File: src/rtl/uart_rx_pkg.sv
// Baud constants, state/baud enums and divider helpers shared by the UART blocks.
// Divider counts are rounded to the nearest clock; CNT_RST is half a bit period.
package uart_rx_pkg;

   localparam int unsigned UART_CLK_HZ   = 50_000_000;
   localparam int unsigned UART_CNT_SIZE = 13;

   typedef enum logic [2:0] {
      BAUD_9600   = 3'd0,
      BAUD_19200  = 3'd1,
      BAUD_38400  = 3'd2,
      BAUD_57600  = 3'd3,
      BAUD_115200 = 3'd4
   } uart_baud_t;

   typedef enum logic [1:0] {IDLE, START, DATA, STOP} uart_rx_state_t;

   function automatic int unsigned uart_div(input int unsigned clk_hz, input int unsigned rate);
      return (clk_hz + rate / 2) / rate;
   endfunction

   localparam int unsigned UART_9600_CNT       = uart_div(UART_CLK_HZ, 9600);
   localparam int unsigned UART_19200_CNT      = uart_div(UART_CLK_HZ, 19200);
   localparam int unsigned UART_38400_CNT      = uart_div(UART_CLK_HZ, 38400);
   localparam int unsigned UART_57600_CNT      = uart_div(UART_CLK_HZ, 57600);
   localparam int unsigned UART_115200_CNT     = uart_div(UART_CLK_HZ, 115200);
   localparam int unsigned UART_9600_CNT_RST   = UART_9600_CNT / 2;
   localparam int unsigned UART_19200_CNT_RST  = UART_19200_CNT / 2;
   localparam int unsigned UART_38400_CNT_RST  = UART_38400_CNT / 2;
   localparam int unsigned UART_57600_CNT_RST  = UART_57600_CNT / 2;
   localparam int unsigned UART_115200_CNT_RST = UART_115200_CNT / 2;

   // Each branch divides constants only, so a parameterised clk_hz still folds to a mux.
   function automatic logic [UART_CNT_SIZE-1:0] uart_baud_cnt(input uart_baud_t b,
                                                              input int unsigned clk_hz = UART_CLK_HZ);
      int unsigned c;
      case (b)
         BAUD_9600:  c = uart_div(clk_hz, 9600);
         BAUD_19200: c = uart_div(clk_hz, 19200);
         BAUD_38400: c = uart_div(clk_hz, 38400);
         BAUD_57600: c = uart_div(clk_hz, 57600);
         default:    c = uart_div(clk_hz, 115200);
      endcase
      return UART_CNT_SIZE'(c);
   endfunction

   function automatic logic [UART_CNT_SIZE-1:0] uart_baud_cnt_rst(input uart_baud_t b,
                                                                  input int unsigned clk_hz = UART_CLK_HZ);
      return uart_baud_cnt(b, clk_hz) >> 1;
   endfunction

endpackage

File: src/rtl/sync_ff.sv
// Multi-flop synchronizer for an asynchronous single-bit input; latency STAGES cycles.
// Reset value is a parameter so idle-high lines do not produce a false edge.
module sync_ff #(
   parameter int   STAGES  = 2,
   parameter logic RST_VAL = 1'b0
) (
   input  logic i_clk,
   input  logic i_rst,
   input  logic i_d,
   output logic o_q
);

   logic [STAGES-1:0] r_sync;

   always_ff @(posedge i_clk) begin
      if (i_rst) r_sync <= {STAGES{RST_VAL}};
      else       r_sync <= {r_sync[STAGES-2:0], i_d};
   end

   assign o_q = r_sync[STAGES-1];

endmodule

File: src/rtl/uart_rx.sv
// 8N1 UART receiver, one mid-bit sample per bit; byte out ~SYNC+2+CNT_RST+9*CNT cycles after start edge.
// valid/ready output; a byte completing while the previous one is unconsumed is dropped and sets overrun_o.
module uart_rx
   import uart_rx_pkg::*;
#(
   parameter int          SYNC_STAGES = 2,
   // Clock rate used for divider constants; counts must fit in UART_CNT_SIZE bits.
   parameter int unsigned CLK_FREQ    = UART_CLK_HZ
) (
   input  logic       clk,
   input  logic       rst,
   input  logic       rx_i,
   input  logic [2:0] baud_sel_i,
   output logic [7:0] data_o,
   output logic       valid_o,
   input  logic       ready_i,
   output logic       frame_err_o,
   output logic       overrun_o,
   input  logic       clr_ovr_i
);

   localparam int CW = UART_CNT_SIZE;
   localparam logic [CW-1:0] ONE = CW'(1);
   localparam logic [1:0] ST_IDLE  = IDLE;
   localparam logic [1:0] ST_START = START;
   localparam logic [1:0] ST_DATA  = DATA;
   localparam logic [1:0] ST_STOP  = STOP;

   logic                w_rx_s;
   logic                r_rx_q;
   logic [SYNC_STAGES:0] r_settle;
   logic                r_armed;
   logic [1:0]          r_state;
   logic [CW-1:0]       r_cnt;
   logic [CW-1:0]       r_bit_cnt;
   logic [2:0]          r_idx;
   logic [7:0]          r_shift;
   logic [CW-1:0]       w_sel_cnt;
   logic [CW-1:0]       w_sel_rst;
   logic                w_tick;
   logic                w_start;
   logic                w_commit;
   logic                w_ferr;

   sync_ff #(.STAGES(SYNC_STAGES), .RST_VAL(1'b1)) u_sync (
      .i_clk (clk),
      .i_rst (rst),
      .i_d   (rx_i),
      .o_q   (w_rx_s)
   );

   assign w_sel_cnt = uart_baud_cnt(uart_baud_t'(baud_sel_i), CLK_FREQ);
   assign w_sel_rst = uart_baud_cnt_rst(uart_baud_t'(baud_sel_i), CLK_FREQ);
   assign w_tick    = (r_cnt == '0);
   // Only a line seen high after the synchronizer has flushed may start a frame.
   assign w_start   = r_armed && r_rx_q && !w_rx_s;
   assign w_commit  = (r_state == ST_STOP) && w_tick && w_rx_s;
   assign w_ferr    = (r_state == ST_STOP) && w_tick && !w_rx_s;

   always_ff @(posedge clk) begin
      if (rst) begin
         r_rx_q    <= 1'b1;
         r_settle  <= '0;
         r_armed   <= 1'b0;
         r_state   <= ST_IDLE;
         r_cnt     <= '0;
         r_bit_cnt <= '0;
         r_idx     <= '0;
         r_shift   <= '0;
      end else begin
         r_rx_q   <= w_rx_s;
         r_settle <= {r_settle[SYNC_STAGES-1:0], 1'b1};
         if (r_settle[SYNC_STAGES] && w_rx_s) r_armed <= 1'b1;
         case (r_state)
            ST_IDLE: begin
               if (w_start) begin
                  r_bit_cnt <= w_sel_cnt;
                  r_cnt     <= w_sel_rst - ONE;
                  r_state   <= ST_START;
               end
            end
            ST_START: begin
               if (!w_tick) begin
                  r_cnt <= r_cnt - ONE;
               end else if (!w_rx_s) begin
                  r_cnt   <= r_bit_cnt - ONE;
                  r_idx   <= '0;
                  r_state <= ST_DATA;
               end else begin
                  r_state <= ST_IDLE;
               end
            end
            ST_DATA: begin
               if (!w_tick) begin
                  r_cnt <= r_cnt - ONE;
               end else begin
                  r_shift <= {w_rx_s, r_shift[7:1]};
                  r_cnt   <= r_bit_cnt - ONE;
                  r_idx   <= r_idx + 3'd1;
                  if (r_idx == 3'd7) r_state <= ST_STOP;
               end
            end
            ST_STOP: begin
               if (!w_tick) begin
                  r_cnt <= r_cnt - ONE;
               end else begin
                  r_state <= ST_IDLE;
                  if (!w_rx_s) r_armed <= 1'b0;
               end
            end
            default: r_state <= ST_IDLE;
         endcase
      end
   end

   always_ff @(posedge clk) begin
      if (rst) begin
         data_o      <= '0;
         valid_o     <= 1'b0;
         frame_err_o <= 1'b0;
         overrun_o   <= 1'b0;
      end else begin
         frame_err_o <= w_ferr;
         if (w_commit && (!valid_o || ready_i)) begin
            data_o  <= r_shift;
            valid_o <= 1'b1;
         end else if (valid_o && ready_i) begin
            valid_o <= 1'b0;
         end
         // Setting has priority over clearing in the same cycle.
         if (w_commit && valid_o && !ready_i) overrun_o <= 1'b1;
         else if (clr_ovr_i)                  overrun_o <= 1'b0;
      end
   end

endmodule

File: config.mk
export PLATFORM = ihp-sg13g2
export DESIGN_NAME = uart_rx
export DESIGN_NICKNAME = d
export VERILOG_FILES = /design/src/rtl/uart_rx_pkg.sv /design/src/rtl/sync_ff.sv /design/src/rtl/uart_rx.sv
export SDC_FILE = /design/constraint.sdc
export NUM_CORES = 1
export LEC_CHECK = 0
export BUFFER_PORTS_ARGS = -buffer_cell sg13g2_buf_2
export CORE_ASPECT_RATIO = 0.7
export CORE_MARGIN = 20
export CORE_UTILIZATION = 60
export CTS_BUF_LIST = sg13g2_buf_16
export CTS_CLUSTER_SIZE = 4
export DETAILED_ROUTE_END_ITERATION = 12
export PLACE_DENSITY = 0.9
export RECOVER_POWER = 25
export SLEW_MARGIN = 20
export SYNTH_ARGS = -nofsm -noshare
export SYNTH_HDL_FRONTEND = slang
export SYNTH_SLANG_ARGS = --single-unit
File: constraint.sdc
create_clock -name clk -period 1.4 [get_ports clk]
set_clock_uncertainty 0.05 [all_clocks]
set_input_delay 0.28 -clock clk [delete_from_list [all_inputs] [get_ports clk]]
set_output_delay 0.28 -clock clk [all_outputs]
set_load 0.05 [all_outputs]
# Yosys cells after proc, flatten, opt, wreduce, memory -nomap -nowiden
# Index checks and enable logic that the tools add are counted.
# word_totals
input_bits	8
ff_bits	57
# classes
n_reduce_logical	25
n_mux	27
eq_ne	15
addsub	4
# ops
op	count
13-bit case mux with 4 select lines	2
13-bit 2-to-1 mux	5
13-bit by 1-bit subtractor with 13-bit output, second input constant	2
2-bit inequality test, second input constant	7
13-bit zero test	1
12-bit by 1-bit subtractor with 13-bit output, second input constant	1
2-bit 2-to-1 mux	6
1-bit logical AND	10
1-bit 2-to-1 mux	9
3-bit 2-to-1 mux	3
2-bit case mux with 4 select lines	1
3-bit by 2-bit == test with 1-bit output, second input constant	2
3-bit case mux with 2 select lines	1
2-bit nonzero test	3
5-bit AND reduction	1
2-bit == test, second input constant	2
2-bit AND reduction	2
4-bit AND reduction	1
3-bit by 1-bit adder with 3-bit output, second input constant	1
3-bit by 1-bit == test with 1-bit output, second input constant	1
3-bit == test, second input constant	1
1-bit zero test	3
3-bit zero test	1
3-bit inequality test, second input constant	1
other kinds (4)	4

# Longest topological paths before layout
# Gate-level depths: netlist of run 1.
# depth
depth_word	6
ltp_mapped	8

# Modules after synthesis
# Synthesis of run 1 repeated with hierarchy kept, for this count alone.
# hier_totals
cells_unflattened	363
area_unflattened_um2	5542.8
# by_module_without_submodules
module	cells_per_inst	area_each_um2	n_inst
uart_rx	358	5419.4	1
sync_ff	5	123.4	1

# Worst setup path before layout of run 1
# No wires, ideal clock.
# synth_timing
path_kind	reg-to-reg
from	reg r_cnt[6]
to	reg data_o[7]
t_arrival_ns	1.073
required_time_ns	1.224
stages_incl_launch_ff	8
setup_slack_ns	0.151
path_cell_list	dfrbpq_1 > nor4_2 > and4_1 > buf_8 > nand3_1 > nand2b_2 > nand2_1 > a21oi_1
# synth_between
elab_chain_len	4
# synth_lines
item	line	source
start, declared	uart_rx.sv:34	logic [CW-1:0] r_cnt;
start signal, assigned	uart_rx.sv:78	r_cnt <= w_sel_rst - ONE;
start signal, assigned	uart_rx.sv:84	r_cnt <= r_cnt - ONE;
start signal, assigned	uart_rx.sv:86	r_cnt <= r_bit_cnt - ONE;
13-bit zero test	uart_rx.sv:54	assign w_tick = (r_cnt == '0);
1-bit logical AND (2 in series)	uart_rx.sv:57	assign w_commit = (r_state == ST_STOP) && w_tick && w_rx_s;
1-bit logical AND	uart_rx.sv:124	if (w_commit && (!valid_o || ready_i)) begin
end signal, assigned	uart_rx.sv:125	data_o <= r_shift;
end, declared	uart_rx.sv:14	output logic [7:0] data_o,
# No other way between the ends.
# A chain may end at the register's enable or synchronous reset.

# Worst setup path in the final report of run 1
# layout_timing
from	reg r_cnt[8]
to	reg r_shift[5]
# layout_between
elab_chain_len	2
# layout_lines
item	line	source
13-bit zero test	uart_rx.sv:54	
2-bit AND reduction (no line)	--	
end signal, assigned	uart_rx.sv:97	r_shift <= {w_rx_s, r_shift[7:1]};
end, declared	uart_rx.sv:37	logic [7:0] r_shift;
# No other way between the ends.

==> out/results.ini, run 1 <==
[outcome]
outcome = finished, violations left
violations = negative setup slack

[power_and_ir_drop]
power_leakage_nw = 154
ir_worst_vdd_mv = 16.6
finalPower_mw = 3.92
power_density_mw_per_mm2 = 559

[timing]
period_share = 1.06
tns_ps = -945
final_max_slew_viol_count = 0
fin_crit_ps = 1490
hold_viol_final = 0
rsz0062_at_grt = yes
layout_setup_ws_ps = -86.2
clock.fmax_mhz = 673
drv_fanout = 0
tightest_slew_ps = 300
finalSetupViolations = 26
relSlewSlack = 0.880

[clocking]
cts_sinks = 56
cts.clk_slew.worst_paths_ps = 20
insertion_delay_ps = 160
cts_root_buffer = buf_16
cts_max_level = 3
cts_buffers = 9
clockBufferDepth = 2
ctsHoldBuffers = 0
cts_tree = done

[drt]
vias_per_cell = 6.18
first_pass_iters = 4
wl_per_cell_um = 23.5
ant_nets = 0
route.detailed.drc = 0
routed_wl_um = 11300
drtIter0Drc = 321
vias = 2972

[worst_hold_path]
holdPathStages = 1
hp-start = r_settle[1]$_SDFF_PP0_
hp-class = register to register

[worst_setup_path]
cp_max_fo = 8
r2r_cells = 8
start_kind = register
worstPathRequired_ps = 1380
crit_start = r_cnt[8]$_SDFFE_PP0P_
cp-end-kind = register
path_class = register to register
arrival_ps = 1470
regToRegStartpoint = r_cnt[8]$_SDFFE_PP0P_

[yosys]
synth-seq-cells = 56
avgSynthCellArea_um2 = 15.9
synth_ff_type = dfrbpq_1
synthesis.area_mm2 = 0.00560
ys_warn_count = 1
synth_cell_types = 36
synth_seq_area_share = 0.490
syn_inst = 351

[cells_and_area]
post-route-util = 0.806
fillers = 334
syn_to_final_growth_pct = 25.4
diodes = 0
drive_gt1_frac = 0.183
fin_nets = 491
instances_no_fill = 481

[floorplan]
std_cell_rows = 20
start_util = 0.643
die_h_um = 121
dieArea_mm2 = 0.0188
boundaryPins = 19
die_w_um = 155
core-area_mm2 = 0.00871
nWellTaps = 0

[place]
post-dp-hpwl_um = 7890
port_buffers = 18
dp_cells = 456
gp_congestion = 0.472
pre_cts_slack_ps = -71.0

[global_route]
antenna_found_initial = 0
grt_pass1_wl_um = 17100
grt_util_all_layers = 0.0791
grt_pass1_vias = 2867
grt_max_degree = 9
grt_overflow = 0

[job]
cap_violations = 0

[worst max-delay path, stage by stage, from the launching register on]
cell and delay (ps):
dfrbpq_1 180, nor4_2 220, nand4_1 230, buf_1 210
buf_1 120, nor2_2 80, buf_8 110, nand2_1 60
a21oi_1 90
[cells in the final DEF (no fill, tap or decap), types with 5 or more instances in the layout]
| master | count |
|---|---|
| a21oi_1 | 34 |
| a21oi_2 | 12 |
| a221oi_1 | 8 |
| a22oi_1 | 7 |
| and2_1 | 5 |
| buf_1 | 56 |
| buf_16 | 9 |
| buf_2 | 25 |
| dfrbpq_1 | 54 |
| nand2_1 | 29 |
| nand2_2 | 15 |
| nand2b_1 | 15 |
| nand3_1 | 6 |
| nor2_1 | 37 |
| nor2b_1 | 6 |
| nor3_1 | 10 |
| nor3_2 | 9 |
| nor4_1 | 6 |
| o21ai_1 | 29 |
| or2_1 | 6 |
| tiehi | 56 |
| xnor2_1 | 5 |
| xor2_1 | 5 |
[cells in the mapped netlist (7+ instances only)]
| cell type | number | area (um^2) |
|---|---|---|
| dfrbpq_1 | 56 | 2740 |
| a21oi_1 | 44 | 399 |
| nand2_1 | 44 | 319 |
| nor2_1 | 37 | 269 |
| o21ai_1 | 29 | 263 |
| nor3_1 | 16 | 145 |
| nand2b_1 | 15 | 136 |
| buf_1 | 10 | 72.6 |
| a221oi_1 | 8 | 116 |
| a22oi_1 | 7 | 75.9 |
| nor4_1 | 7 | 76.2 |
[registers in the layout, summed over array words and instances (netlist names)]
register       count
r_idx              3
r_rx_q             1
r_settle           3
r_cnt             13
r_state            2
r_shift            8
u_sync.r_sync      2
r_bit_cnt         12
overrun_o          1
frame_err_o        1
valid_o            1
data_o             8
r_armed            1
[kinds of logic (layout without fill, tap and decap cells)]
kind of cell,count (synthesis),count (layout),share of synthesized area
AO/OA/AOI/OAI,95,95,0.169
other,1,56,0.00130
XOR/XNOR,10,10,0.0259
flip-flops,56,56,0.490
buffers and inverters,23,98,0.0486
AND/OR/NAND/NOR,166,166,0.265
[power by group]
| part | internal [mW] | switching [mW] | total (mW) |
|---|---|---|---|
| logic | 0.126 | 0.216 | 0.342 |
| clock network | 0.934 | 0.434 | 1.37 |
| registers | 2.20 | 0.0167 | 2.22 |
[cell type report]
class	count	area, um^2	share of cell area
Timing Repair Buffer	84	686	0.0978
Sequential cell	56	2750	0.392
Tie cell	56	406	0.0579
Multi-Input combinational cell	271	2740	0.390
Inverter	5	29.0	0.00414
Clock buffer	9	408	0.0582
[timing repair]
action / CTS / global route
endpoints found under the setup margin: 22 / 29
resized for setup: 1 / 42
setup buffers: 7 / 10
pin swaps: 4 / 18
[per-layer routing]
layer	share of wire	vias to the layer above	GRT usage	routed length, um
Metal1	-	1484	-	-
Metal2	0.49	1313	0.194	5550
Metal3	0.43	167	0.128	4850
Metal4	0.075	8	0.00253	849
Metal5	0.0055	-	0	62
[metrics by stage]
stage / instance area [um^2] / hold WS [ps]
6_report: 7020 / 206
5_1_grt: 7020 / 212
4_1_cts: 6750 / 192
3_5_place_dp: 6280 / 201
3_3_place_gp: 6280 / 203
2_1_floorplan: 5990 / 196
[final timing paths]
kind,slack [ps],endpoint
worst max-delay path,-90,r_shift[5]$_SDFFE_PP0P_
worst min-delay path,210,r_settle[2]$_SDFF_PP0_
worst max register to register,-90,r_shift[5]$_SDFFE_PP0P_
worst min register to register,210,r_settle[2]$_SDFF_PP0_
Note: power is estimated with default switching activity, not from simulation.
==> run 2: changes to the inputs <==
--- a/config.mk
+++ b/config.mk
@@ -6,13 +6,15 @@
 export NUM_CORES = 1
 export LEC_CHECK = 0
 export BUFFER_PORTS_ARGS = -buffer_cell sg13g2_buf_2
+export CELL_PAD_IN_SITES_DETAIL_PLACEMENT = 1
+export CELL_PAD_IN_SITES_GLOBAL_PLACEMENT = 1
 export CORE_ASPECT_RATIO = 0.7
 export CORE_MARGIN = 20
-export CORE_UTILIZATION = 60
+export CORE_UTILIZATION = 49
 export CTS_BUF_LIST = sg13g2_buf_16
 export CTS_CLUSTER_SIZE = 4
 export DETAILED_ROUTE_END_ITERATION = 12
-export PLACE_DENSITY = 0.9
+export PLACE_DENSITY = 0.91
 export RECOVER_POWER = 25
 export SLEW_MARGIN = 20
 export SYNTH_ARGS = -nofsm -noshare
==> run 2 against run 1 <==
  * The run still ends with negative setup slack unresolved
  * Critical endpoint is now r_cnt[10]$_SDFFE_PP0P_
  * Register-to-register slack got worse by 70 ps
  * Cell count rose by 4.6%
  * Global-route usage rose by 0.34 points
  * Critical path depth fell by 1
  * Die area rose by 16%
  * Hold slack improved by 4.8 ps
  * Sequential power barely moved
  * First-iteration DRC count fell by 23%
  * Largest power group unchanged
  * Wire length rose by 43%
  * Clock power rose by 3%
==> out/results.ini, run 2 (same netlist as run 1, synthesis figures left out) <==
[drt]
metal3_length_um = 6840
route.detailed.drc = 0
ant_nets = 0
wl_metal2_um = 7980
wl_per_cell_um = 32.2
first_pass_iters = 5
routed_wl_um = 16200
vias_per_cell = 6.61
wl_metal4_um = 1310
drtIter0Drc = 248
vias = 3327

[cells_and_area]
post-route-util = 0.686
fin_nets = 513
largest_reg_flops = 13
diodes = 0
syn_to_final_growth_pct = 29.7
top_regs = r_cnt x13, r_bit_cnt x12
layout_commonest_cell = buf_1
regMostFlops = r_cnt
ff_latch_area_mm2 = 0.00275
final_cell_mix = buf_1 (71), tiehi (56), dfrbpq_1 (53)
fillers = 703
drive_gt1_frac = 0.189
multi_input_area_mm2 = 0.00273

[power_and_ir_drop]
power_leakage_nw = 191
ir_worst_vdd_mv = 9.94
power_density_mw_per_mm2 = 566

[place]
post-dp-hpwl_um = 9220
port_buffers = 18
pre_cts_slack_ps = -16.8
gp_congestion = 0.489

[timing]
relSlewSlack = 0.860
hold_viol_final = 0
timing.hold.ws_ps = 211
tightest_slew_ps = 351
rsz0062_at_grt = yes
drv_fanout = 0
clock.fmax_mhz = 641
tns_ps = -2600
layout_setup_ws_ps = -159
final_max_slew_viol_count = 0
period_share = 1.11
finalSetupViolations = 32
fin_crit_ps = 1560

[worst_setup_path]
arrival_ps = 1510
cpLargestDelayFamily = simple AND/OR/NAND/NOR gates
start_kind = register
critPathMaxStageDelay_ps = 210
cp_max_fo = 5
cp-end-kind = register
worstPathRequired_ps = 1350
crit_chain = nor4_2 > nand4_1 > buf_1 > o21ai_1 > buf_2 > nor3_1 > a221oi_1
path_class = register to register
worst_path_max_delay_cell = nor4_2
worst-path-buf-inv = 2

[clocking]
insertion_delay_ps = 170
cts.clk_slew.worst_paths_ps = 30
cts_sinks = 56
clockBufferDepth = 2
cts_buffers = 9
cts_root_buffer = buf_16
cts_tree = done
cts_max_level = 3

[floorplan]
start_util = 0.529
boundaryPins = 19
std_cell_rows = 22
core-area_mm2 = 0.0106
nWellTaps = 0
die_h_um = 129
dieArea_mm2 = 0.0217
die_w_um = 168

[global_route]
grt_pass1_vias = 3072
antenna_found_initial = 0
grt_pass1_wl_um = 20300
grt_util_all_layers = 0.0824
grt_max_degree = 9
grt_overflow = 0

[outcome]
violations = negative setup slack
outcome = finished, violations left

[job]
cap_violations = 0

[worst_hold_path]
hp-class = register to register

==> run 2: changes by cell type in the layout (fill, tap and decap cells not counted), sizes merged <==
cell  change
buf      +22
==> run 2: final cells by class <==
cell class / count / area share
timing repair buffer: 106 / 0.129
multi-input combinational: 271 / 0.376
inverter: 5 / 0.00400
sequential: 56 / 0.379
clock buffer: 9 / 0.0562
tie: 56 / 0.0560
==> run 2: metrics by stage <==
stage                     std cells  total power [mW]  instance area, um^2
after CTS                       477              3.95                 6800
after global placement          462              2.53                 6330
after global routing            503              4.20                 7260
final                           503              4.11                 7260
after floorplan                 406              2.47                 5990
after detailed placement        462              2.55                 6330
==> run 2: worst paths after layout <==
| check | from | end | slack (ps) | cells after the start |
|---|---|---|---|---|
| min reg2reg | r_settle[1]$_SDFF_PP0_ | r_settle[2]$_SDFF_PP0_ | 210 | 1 |
| max | r_cnt[9]$_SDFFE_PP0P_ | r_cnt[10]$_SDFFE_PP0P_ | -160 | 7 |
| min | r_settle[1]$_SDFF_PP0_ | r_settle[2]$_SDFF_PP0_ | 210 | 1 |
| max reg2reg | r_cnt[9]$_SDFFE_PP0P_ | r_cnt[10]$_SDFFE_PP0P_ | -160 | 7 |
==> run 2: where the power goes <==
| group | total (mW) | internal [mW] | switching, mW |
|---|---|---|---|
| Sequential | 2.21 | 2.20 | 0.0158 |
| Clock | 1.41 | 0.935 | 0.471 |
| Combinational | 0.486 | 0.204 | 0.282 |
==> run 2: routing by layer <==
| layer | vias to the layer above | global-route usage | share of wire |
|---|---|---|---|
| Metal5 | - | 0 | 0.0035 |
| Metal4 | 9 | 0.000659 | 0.081 |
| Metal3 | 207 | 0.130 | 0.42 |
| Metal2 | 1588 | 0.210 | 0.49 |
| Metal1 | 1523 | - | - |
==> run 2: timing repair <==
action                     CTS  global route
gates resized for setup      0            51
pin swaps                    5            30
hold buffers                 0             0
setup buffers                6            27
setup endpoints to repair   25            34
==> run 3: changes to the inputs <==
--- a/config.mk
+++ b/config.mk
@@ -5,16 +5,17 @@
 export SDC_FILE = /design/constraint.sdc
 export NUM_CORES = 1
 export LEC_CHECK = 0
+export ABC_AREA = 1
 export BUFFER_PORTS_ARGS = -buffer_cell sg13g2_buf_2
 export CELL_PAD_IN_SITES_DETAIL_PLACEMENT = 1
 export CELL_PAD_IN_SITES_GLOBAL_PLACEMENT = 1
 export CORE_ASPECT_RATIO = 0.7
 export CORE_MARGIN = 20
-export CORE_UTILIZATION = 49
+export CORE_UTILIZATION = 47
 export CTS_BUF_LIST = sg13g2_buf_16
 export CTS_CLUSTER_SIZE = 4
 export DETAILED_ROUTE_END_ITERATION = 12
-export PLACE_DENSITY = 0.91
+export PLACE_DENSITY = 0.9
 export RECOVER_POWER = 25
 export SLEW_MARGIN = 20
 export SYNTH_ARGS = -nofsm -noshare
==> run 3 against run 2 <==
  * The run still ends with negative setup slack unresolved
  * Synthesized area decreased by 6.1%
  * Synthesized cell count increased by 3.1%
  * Critical path type unchanged
  * Core utilization increased by 1.1 points
  * Register-to-register slack got worse by 320 ps
  * Sequential power increased by 14%
  * Design area increased by 0.82%
  * Wire length increased by 20%
  * Non-clock buffer count increased by 15
  * First-iteration DRC count increased by 110%
  * Clock-buffer cell count unchanged
  * Global-route usage increased by 2.5 points
  * Combinational power increased to 5.9 times the previous value
==> out/results.ini, run 3 <==
[outcome]
outcome = finished, violations left
violations = negative setup slack

[floorplan]
boundaryPins = 19
nWellTaps = 0
die_w_um = 166
start_util = 0.501
dieArea_mm2 = 0.0214
core-area_mm2 = 0.0105
die_h_um = 128
std_cell_rows = 22

[drt]
first_pass_iters = 4
wl_per_cell_um = 35.8
vias = 3541
route.detailed.drc = 0
ant_nets = 0
routed_wl_um = 19400
drtIter0Drc = 530
vias_per_cell = 6.53

[yosys]
ys_top_cells_by_area = dfrbpq_1 (52%), a21oi_1 (10%), o21ai_1 (7.1%)
ys_warn_count = 1
synth_cell_types = 25
synth-seq-cells = 56
synth.top_cell.area_share = 0.522
ys_top_cells_by_count = a21oi_1 (58), inv_1 (57), dfrbpq_1 (56), nor2_1 (42), o21ai_1 (41)
synth_most_common_cell = a21oi_1
synth_top_area_cell = dfrbpq_1
syn_inst = 362
synth_ff_type = dfrbpq_1
synthesis.area_mm2 = 0.00526
avgSynthCellArea_um2 = 14.5
synth_seq_area_share = 0.522

[cells_and_area]
largest_reg_flops = 13
syn_to_final_growth_pct = 39.2
design_area_mm2 = 0.00732
diodes = 0
multi_input_area_mm2 = 0.00231
top_regs = r_cnt x13, r_bit_cnt x12
final_cell_mix = buf_1 (84), inv_1 (61), tiehi (56)
post-route-util = 0.697
fillers = 730
ff_latch_area_mm2 = 0.00275
fin_nets = 545
instances_no_fill = 542
drive_gt1_frac = 0.192
regMostFlops = r_cnt
layout_commonest_cell = buf_1

[worst_setup_path]
worstPathRequired_ps = 1390
start_kind = register
regToRegStartpoint = r_cnt[0]$_SDFFE_PP0P_
regToRegEndpoint = r_cnt[10]$_SDFFE_PP0P_
arrival_ps = 1870
cp-end-kind = register
crit_chain = nor3_2 > nand2_2 > nor2_2 > nand2_2 > nor3_2 > buf_2 > nand3_1 > nor2_2 > nor2_2 > buf_1 > o21ai_1 > nor3_1 > nor2_1
cp-endpoint = r_cnt[10]$_SDFFE_PP0P_
reg2reg_setup_slack_ps = -480
worst_path_max_delay_cell = dfrbpq_2
crit_start = r_cnt[0]$_SDFFE_PP0P_
critPathMaxStageDelay_ps = 200
r2r_cells = 13
critPathMostFrequentCell = nor2_2
cp_max_fo = 5
path_class = register to register

[timing]
drv_fanout = 0
layout_setup_ws_ps = -481
relSlewSlack = 0.903
rsz0062_at_grt = yes
fin_crit_ps = 1880
hold_viol_final = 0
tns_ps = -12550
final_max_slew_viol_count = 0
tightest_slew_ps = 244
clock.fmax_mhz = 532
period_share = 1.34
finalSetupViolations = 38

[worst_hold_path]
hp-class = register to register

[clocking]
cts.clk_slew.worst_paths_ps = 30
ctsHoldBuffers = 0
cts_max_level = 3
insertion_delay_ps = 170
clockBufferDepth = 2
cts_root_buffer = buf_16
cts_tree = done
cts_sinks = 56
cts_buffers = 9

[place]
port_buffers = 18
gp_congestion = 0.504
post-dp-hpwl_um = 8990
place_area_mm2 = 0.00617
dp_cells = 474

[power_and_ir_drop]
power_density_mw_per_mm2 = 935
power_leakage_nw = 170
ir_worst_vdd_mv = 20.4

[global_route]
grt_overflow = 0
grt_pass1_vias = 3402
grt_pass1_wl_um = 25300
grt_util_all_layers = 0.108
grt_max_degree = 9
antenna_found_initial = 0

[job]
cap_violations = 0

## run 3: cell count changes after synthesis, moves of 7 or more
| cell | delta |
|---|---|
| a221oi_1 | -8 |
| inv_1 | +53 |
| nand2_1 | -13 |
| nor4_1 | -7 |
| o21ai_1 | +12 |
| nand2b_1 | -8 |
| a21oi_1 | +14 |
## run 3: power breakdown
part | switching [mW] | internal (mW)
combinational | 1.75 | 1.10
sequential | 0.126 | 2.40
clock | 0.520 | 0.951
## run 3: worst max-delay path: cells and delay by family, from the launching register on
family	cells	cell delay, ps
buf+inv	2	260
simple gates	10	1140
compound gates	1	120
flops	1	200
## run 3: what timing repair did
item	in CTS	in global routing
setup endpoints to repair	36	38
pin swaps	7	33
setup buffers	41	22
resized for setup	25	42
## run 3: final cells by class
type | count | area share
clock buffer | 9 | 0.0558
clock inverter | 7 | 0.00521
inverter | 57 | 0.0431
multi-input combinational | 236 | 0.316
sequential | 56 | 0.375
tie | 56 | 0.0555
timing repair buffer | 121 | 0.149
## run 3: per-layer routing
metal   global-route usage  wire length [um]  vias up
Metal1                   -                 -     1517
Metal2               0.290              9770     1750
Metal3               0.152              7650      272
Metal4              0.0106              1990        2
Metal5                   0                 9        -
## run 3: cell families (layout without fill, tap and decap cells)
logic type      count (synthesis)  in the layout  share of synthesized area
buf+inv                        69            194                     0.0773
simple gates                  126            126                      0.200
other cells                     1             56                    0.00138
flops                          56             56                      0.522
xor+xnor                        7              7                     0.0193
compound gates                103            103                      0.180
## run 3: worst min-delay path by stage
| stage | to | slack [ps] | start | depth (start not counted) |
|---|---|---|---|---|
| after global routing | r_settle[1]$_SDFF_PP0_ | 220 | r_settle[0]$_DFF_P_ | 1 |
| after global placement | r_settle[1]$_SDFF_PP0_ | 200 | r_settle[0]$_DFF_P_ | 1 |
| after CTS | r_settle[1]$_SDFF_PP0_ | 210 | r_settle[0]$_DFF_P_ | 1 |
| after detailed placement | r_settle[1]$_SDFF_PP0_ | 200 | r_settle[0]$_DFF_P_ | 1 |
| after floorplan | r_settle[1]$_SDFF_PP0_ | 200 | r_settle[0]$_DFF_P_ | 1 |
| final | r_settle[1]$_SDFF_PP0_ | 220 | r_settle[0]$_DFF_P_ | 1 |
## run 3: through the flow
| stage | total power [mW] | worst slack [ps] | hold WS (ps) |
|---|---|---|---|
| after floorplan | 3.48 | -143 | 196 |
| after global placement | 3.97 | -64.0 | 198 |
| after detailed placement | 4.06 | -165 | 203 |
| after CTS | 6.09 | -152 | 214 |
| after global routing | 7.02 | -539 | 225 |
| final | 6.84 | -481 | 220 |
